### src/rtl/io_seg7_display.sv
// ---------------------------------------------------------------------------
// io_seg7_display
//   Multiplexed four-digit seven-segment driver for the Risc16 io_write_device
//   output. One digit is lit per slot. The displayed value is latched once per
//   full scan, so a scan never mixes an old and a new value. The decimal point
//   of digit 0 marks a scan whose value differs from the previous scan.
//
// Parameters
//   REFRESH_DIV   : clock cycles per digit slot (>= 4)
//   BLANK_CYCLES  : cycles at slot start with all anodes off (< REFRESH_DIV)
//   BLANK_LEADING : 1 = suppress leading zero digits (digit 0 always shown)
//
// Ports
//   clk        in   system clock
//   reset      in   asynchronous, active-high reset
//   io_value   in   16-bit value to display (synchronous to clk)
//   display_en in   0 = all anodes off, scanning keeps running
//   an         out  anode selects, active low, an[i] drives digit i
//   seg        out  cathodes {g,f,e,d,c,b,a}, active low
//   dp         out  decimal point, active low
// ---------------------------------------------------------------------------
module io_seg7_display #(
  parameter int REFRESH_DIV   = 100000,
  parameter int BLANK_CYCLES  = 16,
  parameter int BLANK_LEADING = 1
) (
  input  logic        clk,
  input  logic        reset,
  input  logic [15:0] io_value,
  input  logic        display_en,
  output logic [3:0]  an,
  output logic [6:0]  seg,
  output logic        dp
);

  localparam int CNT_W = (REFRESH_DIV > 1) ? $clog2(REFRESH_DIV) : 1;

  // Scan state
  logic [CNT_W-1:0] r_slot_cnt;
  logic [1:0]       r_dig;
  logic [15:0]      r_shadow;
  logic             r_chg;

  // Registered display outputs
  logic [3:0]       r_an;
  logic [6:0]       r_seg;
  logic             r_dp;

  logic             w_slot_end;
  logic             w_capture;
  logic             w_in_blank;
  logic             w_upper_zero;
  logic             w_lead_blank;
  logic             w_blank;
  logic [3:0]       w_nib;
  logic [3:0]       w_an_sel;

  // Hex glyph, active low {g,f,e,d,c,b,a}; b and d are lowercase.
  function automatic logic [6:0] hex_glyph(input logic [3:0] nib);
    logic [6:0] g;
    case (nib)
      4'h0:    g = 7'b1000000;
      4'h1:    g = 7'b1111001;
      4'h2:    g = 7'b0100100;
      4'h3:    g = 7'b0110000;
      4'h4:    g = 7'b0011001;
      4'h5:    g = 7'b0010010;
      4'h6:    g = 7'b0000010;
      4'h7:    g = 7'b1111000;
      4'h8:    g = 7'b0000000;
      4'h9:    g = 7'b0010000;
      4'hA:    g = 7'b0001000;
      4'hB:    g = 7'b0000011;
      4'hC:    g = 7'b1000110;
      4'hD:    g = 7'b0100001;
      4'hE:    g = 7'b0000110;
      default: g = 7'b0001110;
    endcase
    return g;
  endfunction

  assign w_slot_end = (r_slot_cnt == CNT_W'(REFRESH_DIV - 1));
  // The value is taken only as the last slot of digit 3 ends, so the next
  // scan starts on a fresh, stable copy.
  assign w_capture  = w_slot_end && (r_dig == 2'd3);

  // Anti-ghosting window at the start of every slot.
  generate
    if (BLANK_CYCLES > 0) begin : g_blank_win
      assign w_in_blank = (r_slot_cnt < CNT_W'(BLANK_CYCLES));
    end else begin : g_no_blank_win
      assign w_in_blank = 1'b0;
    end
  endgenerate

  // Current digit's nibble and whether it and every more significant nibble
  // are zero (digit 0 is never treated as leading).
  always_comb begin
    w_nib        = r_shadow[3:0];
    w_upper_zero = 1'b0;
    case (r_dig)
      2'd1: begin
        w_nib        = r_shadow[7:4];
        w_upper_zero = (r_shadow[15:4] == 12'h000);
      end
      2'd2: begin
        w_nib        = r_shadow[11:8];
        w_upper_zero = (r_shadow[15:8] == 8'h00);
      end
      2'd3: begin
        w_nib        = r_shadow[15:12];
        w_upper_zero = (r_shadow[15:12] == 4'h0);
      end
      default: begin
        w_nib        = r_shadow[3:0];
        w_upper_zero = 1'b0;
      end
    endcase
  end

  assign w_lead_blank = (BLANK_LEADING != 0) && w_upper_zero;
  assign w_blank      = w_in_blank || !display_en || w_lead_blank;
  assign w_an_sel     = ~(4'b0001 << r_dig);

  // Stage 0: slot/digit counters and once-per-scan value capture
  always_ff @(posedge clk or posedge reset) begin
    if (reset) begin
      r_slot_cnt <= '0;
      r_dig      <= 2'd0;
      r_shadow   <= 16'h0000;
      r_chg      <= 1'b0;
    end else begin
      if (w_slot_end) begin
        r_slot_cnt <= '0;
        r_dig      <= r_dig + 2'd1;
      end else begin
        r_slot_cnt <= r_slot_cnt + CNT_W'(1);
      end
      if (w_capture) begin
        r_shadow <= io_value;
        r_chg    <= (io_value != r_shadow);
      end
    end
  end

  // Stage 1: registered anode/cathode drive from the previous cycle's state
  always_ff @(posedge clk or posedge reset) begin
    if (reset) begin
      r_an  <= 4'b1111;
      r_seg <= 7'b1111111;
      r_dp  <= 1'b1;
    end else if (w_blank) begin
      r_an  <= 4'b1111;
      r_seg <= 7'b1111111;
      r_dp  <= 1'b1;
    end else begin
      r_an  <= w_an_sel;
      r_seg <= hex_glyph(w_nib);
      r_dp  <= !((r_dig == 2'd0) && r_chg);
    end
  end

  assign an  = r_an;
  assign seg = r_seg;
  assign dp  = r_dp;

endmodule

### config.mk
export PLATFORM = ihp-sg13g2
export DESIGN_NAME = io_seg7_display
export DESIGN_NICKNAME = d
export VERILOG_FILES = /design/src/rtl/io_seg7_display.sv
export SDC_FILE = /design/constraint.sdc
export NUM_CORES = 1
export LEC_CHECK = 0
export BUFFER_PORTS_ARGS = -buffer_cell sg13g2_buf_2
export CAP_MARGIN = 20
export CORE_MARGIN = 30
export CORE_UTILIZATION = 52
export DETAILED_ROUTE_END_ITERATION = 6
export PLACE_DENSITY_LB_ADDON = 0.08
export SLEW_MARGIN = 40
export SYNTH_ARGS = -nofsm -noshare
export SYNTH_HDL_FRONTEND = slang
export SYNTH_SLANG_ARGS = --single-unit
### constraint.sdc
create_clock -name clk -period 1.25 [get_ports clk]
set_clock_uncertainty 0.05 [all_clocks]
set_input_delay 0.125 -clock clk [delete_from_list [all_inputs] [get_ports clk]]
set_output_delay 0.125 -clock clk [all_outputs]
set_load 0.01 [all_outputs]
* Yosys cells after proc, flatten, opt, wreduce, memory -nomap -nowiden
Memories as Yosys holds them, arrays and structs flattened. Index checks and enable logic that the tools add are counted.
Cells by class: add/subtract/negate cells 2, magnitude comparators 1, eq/ne operators 5, shift operators 1, mux-type cells 6, bitwise operators 1, reductions and logical operators 10
Operators by type and width (number):
- $add 17x1->17 const B | 1
- $eq 17x17->1 const B | 1
- $lt 17x5->1 const B | 1
- $mux 17 | 1
- $ne 16x16->1 | 1
- $logic_not 12->1 | 1
- $pmux 4 s3 | 1
- $logic_not 8->1 | 1
- $mux 7 | 1
- $eq 2x2->1 const B | 2
- $logic_not 4->1 | 1
- $mux 4 | 1
- $not 4->4 | 1
- $shl 1x2->4 const A | 1
- $pmux 1 s3 | 1
- $add 2x1->2 const B | 1
- $eq 2x1->1 const B | 1
- $logic_and 1x1->1 | 2
- $logic_not 1->1 | 2
- $logic_not 2->1 | 1
- $logic_or 1x1->1 | 2
- $mux 1 | 1
Word-level totals: register bits after elaboration 48, ROM bits 112, output and inout port bits 12, memories kept 1
Memory list:
- (no name shown) | words 16, width 7, read ports 1, clocked after Yosys merged registers in 0, write ports 0, line 61 | case (nib)

* Longest topological paths before layout
Gate-level depths: netlist of the first run.
depth after elaboration 4, depth in mapped cells 8

* Least setup slack after synthesis of the first run
OpenSTA, ideal clock, no wires.
path type register to register, start point reg r_slot_cnt[0], end point reg r_shadow[12], arrival 1.163 ns, slack -0.085 ns, stages on the path, launching flop included 9, period minus slack after synthesis 1.335 ns, cell sequence dfrbpq_1 and4_2 and2_2 and3_1 buf_8 nor2b_2 buf_8 buf_16 mux2_1
On the way: cells in the longest elaborated chain, start to end 2
Ends and longest elaborated chain:
- start, declared | line 39 | logic [CNT_W-1:0] r_slot_cnt;
- start signal, assigned | line 137 | r_slot_cnt <= r_slot_cnt + CNT_W'(1);
- $eq 17x17->1 | line 82 | assign w_slot_end = (r_slot_cnt == CNT_W'(REFRESH_DIV - 1));
- $logic_and 1x1->1 | line 85 | assign w_capture = w_slot_end && (r_dig == 2'd3);
- end signal, assigned | line 140 | r_shadow <= io_value;
- end, declared | line 41 | logic [15:0] r_shadow;
Every way passes these cells. A chain may end at the register's enable or synchronous reset.

* Worst setup path after layout of the first run
start point reg r_slot_cnt[14], end point reg r_shadow[1]
The elaborated chain is that of the path after synthesis.

==> results of run 1 <==
cell families after synthesis:
group	after synthesis
buf+inv	30
xor+xnor	35
simple gates	66
mux	23
compound gates	10
flops	48
synth_stat cells, drive strengths merged (2+ instances only):
| library cell | instances |
|---|---|
| dfrbpq | 48 |
| nor3 | 8 |
| xnor2 | 14 |
| nor2 | 12 |
| nand4 | 5 |
| mux2 | 19 |
| or4 | 3 |
| a221oi | 4 |
| and4 | 3 |
| nor4 | 8 |
| o21ai | 5 |
| xor2 | 21 |
| inv | 21 |
| nand2 | 12 |
| nand2b | 2 |
| mux4 | 4 |
| and2 | 3 |
| nand3 | 8 |
| buf | 9 |
power groups by stage:
stage / sequential, mW / combinational (mW) / clock (mW)
6_report: 2.06 / 0.0856 / 0.639
5_1_grt: 2.06 / 0.0942 / 0.709
4_1_cts: 2.06 / 0.0874 / 0.658
3_5_place_dp: 2.09 / 0.0868 / 0
3_3_place_gp: 2.09 / 0.0831 / 0
2_1_floorplan: 2.09 / 0.0368 / 0
layer usage:
layer	GRT usage, %	part of all wire (%)	vias up
Metal1	-	-	902
Metal2	10.16	53	716
Metal3	7.098	46	31
Metal4	0	1.5	0
Metal5	0	0	-
flip-flops by register name, summed over array words and instances (netlist names):
signal	flops
r_shadow	16
seg	7
r_chg	1
an	4
dp	1
r_dig	2
r_slot_cnt	17
final cells by class:
class | instances | area [um2]
inverter | 21 | 114.3
clock buffer | 15 | 174.2
multi-input combinational | 134 | 1762
fill | 436 | 3313
sequential | 48 | 2357
timing repair buffer | 65 | 553.4
through the flow:
stage          std cells  total power, mW  instance area [um2]  hold WS [ns]  util (%)
3_5_place_dp         268            2.177                 4766        0.2236     57.61
4_1_cts              283            2.808                 4948       0.04166     59.80
6_report             283            2.788                 4961       0.04925     59.96
2_1_floorplan        212            2.128                 4367        0.1871         -
3_3_place_gp         268            2.173                 4766        0.2188     57.61
5_1_grt              283            2.863                 4961       0.03200     59.96
worst max-delay path, cell delays in order (launching register included):
cell	delay (ns)
dfrbpq_1	0.18
or4_1	0.21
nor4_2	0.12
and3_1	0.17
nor2b_2	0.14
buf_4	0.15
mux2_1	0.17
worst min-delay path by stage:
| stage | to | from | depth (start not counted) |
|---|---|---|---|
| global route | r_shadow[9]$_DFFE_PP0P_ | io_value[9] | 2 |
| detailed placement | r_slot_cnt[3]$_DFF_PP0_ | r_slot_cnt[3]$_DFF_PP0_ | 1 |
| CTS | r_shadow[11]$_DFFE_PP0P_ | io_value[11] | 2 |
| finish | r_shadow[8]$_DFFE_PP0P_ | io_value[8] | 2 |
| global placement | r_slot_cnt[3]$_DFF_PP0_ | r_slot_cnt[3]$_DFF_PP0_ | 1 |
| floorplan | dp$_DFF_PP1_ | display_en | 2 |
timing repair:
action,CTS,global route
pin swaps,0,1
endpoints found under the setup margin,18,22
resized for setup,2,3
==> flow_summary.toml, run 1 <==
[detailed_routing]
wl_per_cell_um = 25.04
metal2Wirelength_um = 3730
ant_nets = 0
wl_metal4_um = 106
dr_wl_metal3_um = 3249
routed_wl_um = 7086
drt_iter0_markers = 109
vias_per_cell = 5.827
firstDrtPassIters = 4
dr_total_vias = 1649
drc_errors = 0

[timing]
fin_setup_tns_ns = -0.6658
setup_ws_ns = -0.05219
finalCriticalPeriod_ns = 1.302
max-slew-margin-rel_pct = 90.94
setup_viol = 17
hold_viol = 0
fin_crit_sh_pct = 104.2
drv_slew = 0
worst_pin_slew_ns = 0.2272
drv_fanout = 0
fmax_mhz = 767.9
rsz0062_at_grt = "true"

[pwr]
power_switching_uw = 369.2
powerDensity_nw_per_um2 = 562.0
switching_share_pct = 13.24
p_int_mw = 2.418
leakage_nw = 232.0
pwr-share-comb_pct = 3.1
pwr-share-clk_pct = 22.9
pwr-share-seq_pct = 74.0
ir_worst_vdd_uv = 5726

[outcome]
status = "finished, violations left"
violations = "negative setup slack"

[worst_setup_path]
cp_data_arrival_time_ns = 1.36
ff2ff_path_depth = 6
startpoint_type = "register"
r2r_setup_slack_ns = -0.05
crit_path_end_kind = "register"
crit_fanout = 7
worstReg2RegEnd = "r_shadow[1]$_DFFE_PP0P_"
cp-startpoint = "r_slot_cnt[14]$_DFF_PP0_"
crit_path_end = "r_shadow[1]$_DFFE_PP0P_"
r2r_start = "r_slot_cnt[14]$_DFF_PP0_"
crit_type = "reg -> reg"
worstPathRequired_ns = 1.31

[floorplan]
fp.dieW_um = 151.6
floorplan.die_area_um2 = 22980
initial_core_util_pct = 52.74
dieHeight_um = 151.6
rows = 24
io_pins = 31
core-area_um2 = 8274
tapCellCount = 0

[run]
maxCapViolCount = 0

[logic_synthesis]
ys_top_cells_by_area = "dfrbpq_1 (54%), mux2_1 (7.9%), xor2_1 (7.0%)"
yosys_most_used_dff = "dfrbpq_1"
synth_comb_area_leader = "simple AND/OR/NAND/NOR gates"
synth_compound_area_share_pct = 2.578
synth_area_um2 = 4364
yosysWarnings = 1
synth.top_cell.area_share_pct = 53.89
syn_inst = 212
syn_area_per_cell_um2 = 20.58
syn_nets = 231
seq_area_frac_synth_pct = 53.89
synthSimpleGateAreaFrac_pct = 14.59
muxShareOfSynthArea_pct = 11.39
synth.distinct_cells = 29
synth_top_area_cell = "dfrbpq_1"
ys_ff_latch = 48
synth-xor-area-share_pct = 11.64

[place]
io_buffer_count = 30
detailed_place_hpwl_um = 5730
gp_congestion = 0.5297
dp_slack_ns = -0.07446

[clock_tree]
clockBufferDepth = 2
cts_tree = "built"
cts_setup_buffers = 0
clk_latency_ns = 0.22
clk_pin_slew_worst_paths_ns = 0.05
postCtsHoldBufs = 0
cts_root_buf = "buf_4"
h-tree-depth = 3
cts.sinks = 48
numCtsBuffers = 9

[global_routing]
overflow = 0
antenna_found_initial = 0
grt_pass1_wl_um = 11160
grt_max_degree = 9
track_usage_pct = 4.233
grt_pass1_vias = 1758

[finish]
layout-drive-gt1-share_pct = 20.49
layout_commonest_cell = "dfrbpq_1"
layout.nets = 298
area_growth_pct = 13.68
n_antenna_cell = 0
final_cell_mix = "dfrbpq_1 (45), buf_2 (37), buf_1 (32)"

[hold_path]
hold_path_class = "in -> reg"
No activity file was read; power rests on OpenSTA's default activity.
==> inputs of run 2 (changes only) <==
Clock period 1.25 ns to 1.15 ns, I/O delays scaled along.
==> flow_summary.toml, run 2 (synthesis results as in run 1) <==
[clock_tree]
clockBufferDepth = 2
clk_latency_ns = 0.22
cts_root_buf = "buf_4"
clk_pin_slew_worst_paths_ns = 0.05
cts.sinks = 48
cts_tree = "built"
h-tree-depth = 3
numCtsBuffers = 9

[finish]
layout-drive-gt1-share_pct = 21.71
final_cell_mix = "buf_1 (49), dfrbpq_1 (46), buf_2 (36)"
design_area_um2 = 5206
fin_util_pct = 62.92
layout.nets = 319
final_cell_count_no_fill = 304
fillers = 423
layout_commonest_cell = "buf_1"
n_antenna_cell = 0
area_growth_pct = 19.29
regMostFlops = "r_slot_cnt"
largest_reg_flops = 17

[place]
io_buffer_count = 30
gp_congestion = 0.5412
detailed_place_hpwl_um = 6196
dpl_cell_area_um2 = 4888
dp_cells = 279

[detailed_routing]
ant_nets = 0
dr_wl_metal3_um = 3489
metal2Wirelength_um = 4107
drt_iter0_markers = 127
vias_per_cell = 5.957
wl_per_cell_um = 25.69
drc_errors = 0
firstDrtPassIters = 4
routed_wl_um = 7811
wl_metal4_um = 215
dr_total_vias = 1811

[worst_setup_path]
r2r_start = "r_slot_cnt[11]$_DFF_PP0_"
r2r_setup_slack_ns = -0.16
worstPathRequired_ns = 1.21
crit_type = "reg -> reg"
startpoint_type = "register"
crit_path_end_kind = "register"
cp-startpoint = "r_slot_cnt[11]$_DFF_PP0_"
ff2ff_path_depth = 6
worstReg2RegEnd = "r_shadow[15]$_DFFE_PP0P_"
crit_path_end = "r_shadow[15]$_DFFE_PP0P_"
crit_fanout = 6
cp_data_arrival_time_ns = 1.37

[timing]
rsz0062_at_grt = "true"
max-slew-margin-rel_pct = 90.65
setup_viol = 31
finalCriticalPeriod_ns = 1.310
fmax_mhz = 763.2
fin_crit_sh_pct = 113.9
worst_pin_slew_ns = 0.2344
setup_ws_ns = -0.1603
worst_hold_slack_ns = 0.04041
drv_fanout = 0
drv_slew = 0
hold_viol = 0

[pwr]
p_int_mw = 2.631
pwr-share-comb_pct = 3.2
pwr-share-clk_pct = 23.0
leakage_nw = 218.8
power_switching_uw = 407.3
switching_share_pct = 13.41
pwr-share-seq_pct = 73.8
ir_worst_vdd_uv = 6015
powerDensity_nw_per_um2 = 583.6

[global_routing]
grt_pass1_wl_um = 12140
grt_pass1_vias = 1888
overflow = 0
grt_max_degree = 9
track_usage_pct = 4.656
antenna_found_initial = 0

[floorplan]
floorplan.die_area_um2 = 22980
rows = 24
initial_core_util_pct = 52.74
fp.dieW_um = 151.6
core-area_um2 = 8274
dieHeight_um = 151.6
io_pins = 31
tapCellCount = 0

[outcome]
violations = "negative setup slack"
status = "finished, violations left"

[hold_path]
hold_path_class = "in -> reg"

[run]
maxCapViolCount = 0
==> run 2: worst min path at each step <==
stage | end | cells after the start | startpoint | slack [ns]
2_1_floorplan | dp$_DFF_PP1_ | 2 | display_en | 0.18
3_3_place_gp | dp$_DFF_PP1_ | 2 | r_chg$_DFFE_PP0P_ | 0.23
3_5_place_dp | dp$_DFF_PP1_ | 2 | r_chg$_DFFE_PP0P_ | 0.23
4_1_cts | r_shadow[11]$_DFFE_PP0P_ | 2 | io_value[11] | 0.03
5_1_grt | r_shadow[9]$_DFFE_PP0P_ | 2 | io_value[9] | 0.02
6_report | r_shadow[11]$_DFFE_PP0P_ | 2 | io_value[11] | 0.04
==> run 2: worst max-delay path: stages, from the launching register on <==
cell,delay [ns]
dfrbpq_2,0.19
or4_1,0.21
nor4_2,0.12
and3_1,0.16
nor2b_2,0.15
buf_4,0.15
mux2_1,0.17
==> run 2: layout make-up <==
| class | count | area [um2] | share of cell area [%] |
|---|---|---|---|
| Sequential cell | 48 | 2355 | 45.24 |
| Multi-Input combinational cell | 134 | 1773 | 34.05 |
| Timing Repair Buffer | 86 | 785.6 | 15.09 |
| Clock buffer | 15 | 174.2 | 3.346 |
| Inverter | 21 | 117.9 | 2.266 |
==> run 2: what timing repair did <==
item | CTS | global route
setup endpoints to repair | 35 | 41
hold buffers | 0 | 0
pin swaps | 5 | 10
setup buffers | 5 | 7
resized for setup | 4 | 10
==> run 2: per-stage QoR <==
stage / TNS, ns / setup slack [ns] / total power [mW]
finish: -2.792 / -0.1603 / 3.038
global route: -6.505 / -0.2607 / 3.123
CTS: -2.003 / -0.1268 / 3.060
detailed placement: -2.459 / -0.1347 / 2.370
global placement: -1.579 / -0.08771 / 2.366
floorplan: -2.508 / -0.1768 / 2.311
==> run 2: power by group through the flow <==
stage / Clock (mW) / Combinational (mW) / Sequential (mW)
after floorplan: 0 / 0.0401 / 2.27
after global placement: 0 / 0.0943 / 2.27
after detailed placement: 0 / 0.0985 / 2.27
after CTS: 0.719 / 0.0996 / 2.24
after global routing: 0.777 / 0.107 / 2.24
final: 0.698 / 0.0977 / 2.24
==> run 2: layer usage <==
layer   GRT usage (%)  vias up  part of all wire (%)
Metal1              -      953                     -
Metal2          11.66      816                    53
Metal3          7.442       42                    45
Metal4              0        0                   2.8
Metal5              0        -                     0
==> inputs of run 3 (changes only) <==
Clock period 1.15 ns to 1.1 ns, I/O delays scaled along.
==> flow_summary.toml, run 3 (synthesis results as in run 1) <==
[worst_setup_path]
critPathMaxStageDelay_ns = 0.20
crit_type = "reg -> reg"
crit_fanout = 7
crit_path_end_kind = "register"
startpoint_type = "register"
cp_data_arrival_time_ns = 1.36
worstPathRequired_ns = 1.17
crit_chain = "or4_1 > nor4_2 > and3_1 > nor2b_2 > buf_8 > mux2_1"
critical_path.slowest_cell = "or4_1"

[pwr]
powerDensity_nw_per_um2 = 605.1
leakage_nw = 218.8
power_mw = 3.183
ir_worst_vdd_uv = 6397

[run]
maxCapViolCount = 0

[timing]
setup_viol = 37
drv_fanout = 0
worst_pin_slew_ns = 0.2136
drv_slew = 0
setup_ws_ns = -0.1893
fmax_mhz = 775.6
rsz0062_at_grt = "true"
hold_viol = 0
finalCriticalPeriod_ns = 1.289
fin_crit_sh_pct = 117.2
max-slew-margin-rel_pct = 91.48
worst_hold_slack_ns = 0.02170

[floorplan]
tapCellCount = 0
core-area_um2 = 8274
initial_core_util_pct = 52.74
fp.dieW_um = 151.6
floorplan.die_area_um2 = 22980
dieHeight_um = 151.6
io_pins = 31
rows = 24

[global_routing]
overflow = 0
grt_pass1_vias = 1930
antenna_found_initial = 0
track_usage_pct = 4.479
grt_max_degree = 9
grt_pass1_wl_um = 11790

[finish]
regMostFlops = "r_slot_cnt"
largest_reg_flops = 17
layout_commonest_cell = "buf_1"
final_cell_mix = "buf_1 (50), dfrbpq_1 (45), buf_2 (36)"
layout-drive-gt1-share_pct = 21.82
area_growth_pct = 20.54
n_antenna_cell = 0
layout.nets = 322
fin_util_pct = 63.57

[place]
detailed_place_hpwl_um = 5901
io_buffer_count = 30
gp_congestion = 0.5086

[detailed_routing]
dr_total_vias = 1776
firstDrtPassIters = 4
drc_errors = 0
drt_iter0_markers = 119
ant_nets = 0
routed_wl_um = 7418
wl_per_cell_um = 24.16
vias_per_cell = 5.785

[clock_tree]
cts_tree = "built"
clk_latency_ns = 0.24
h-tree-depth = 3
clockBufferDepth = 2
numCtsBuffers = 9
clk_pin_slew_worst_paths_ns = 0.05
cts.sinks = 48
cts_root_buf = "buf_4"

[hold_path]
hold_path_class = "in -> reg"

[outcome]
violations = "negative setup slack"
status = "finished, violations left"
[run 3: changes by cell type in the layout (fill, tap and decap cells not counted)]
cell | before | now
nor2_2 | 3 | 2
buf_8 | 5 | 7
nor2_1 | 9 | 10
buf_1 | 49 | 50
dfrbpq_2 | 2 | 3
dlygate4sd3_1 | 0 | 1
dfrbpq_1 | 46 | 45
buf_4 | 11 | 10
[run 3: timing repair]
action                                 in CTS  in global routing
gates resized for setup                     9                  8
setup endpoints to repair                  37                 40
pin swaps                                   5                  7
endpoints found under the hold margin       0                  1
setup buffers                               4                  4
hold buffers                                0                  1
[run 3: path summary, 6_finish.rpt]
check / startpoint / depth (start not counted) / endpoint / slack, ns
setup / recovery: r_slot_cnt[11]$_DFF_PP0_ / 6 / r_chg$_DFFE_PP0P_ / -0.19
hold / removal: io_value[11] / 2 / r_shadow[11]$_DFFE_PP0P_ / 0.02
setup reg to reg: r_slot_cnt[11]$_DFF_PP0_ / 6 / r_chg$_DFFE_PP0P_ / -0.19
hold reg to reg: r_slot_cnt[4]$_DFF_PP0_ / 1 / r_slot_cnt[4]$_DFF_PP0_ / 0.27
max in group asynchronous: reset / 4 / r_shadow[15]$_DFFE_PP0P_ / 0.60
min in group asynchronous: reset / 2 / r_slot_cnt[5]$_DFF_PP0_ / 0.08
[run 3: power breakdown]
group	internal, mW	switching [mW]
registers	2.34	0.00160
logic	0.0493	0.0547
clock network	0.362	0.373
[run 3: metrics by stage]
step | instances | cell area, um2 | setup TNS (ns) | worst slack, ns
5_1_grt | 307 | 5260 | -5.892 | -0.2318
6_report | 307 | 5260 | -3.663 | -0.1893
2_1_floorplan | 212 | 4387 | -3.339 | -0.2256
4_1_cts | 303 | 5173 | -3.637 | -0.1906
3_3_place_gp | 285 | 4937 | -3.206 | -0.1560
3_5_place_dp | 285 | 4937 | -4.482 | -0.2101
[run 3: metal layers]
| layer | share of wire (%) | GRT usage, % | up-vias | wire length, um |
|---|---|---|---|---|
| Metal1 | - | - | 956 | - |
| Metal2 | 52 | 10.90 | 795 | 3891 |
| Metal3 | 46 | 7.397 | 25 | 3400 |
| Metal4 | 1.7 | 0 | 0 | 126 |
| Metal5 | 0 | 0 | - | 0 |
[run 3: worst max-delay path, delay by kind of cell, from the launching register on]
family / cells / cell delay [ns]
muxes: 1 / 0.16
buffers and inverters: 1 / 0.13
and+or+nand+nor: 4 / 0.65
DFF: 1 / 0.19
[run 3: final cells by class]
| type | count | area, um2 |
|---|---|---|
| multi-input combinational | 134 | 1769 |
| inverter | 21 | 117.9 |
| fill | 408 | 3014 |
| clock buffer | 15 | 174.2 |
| timing repair buffer | 89 | 841.9 |
| sequential | 48 | 2357 |
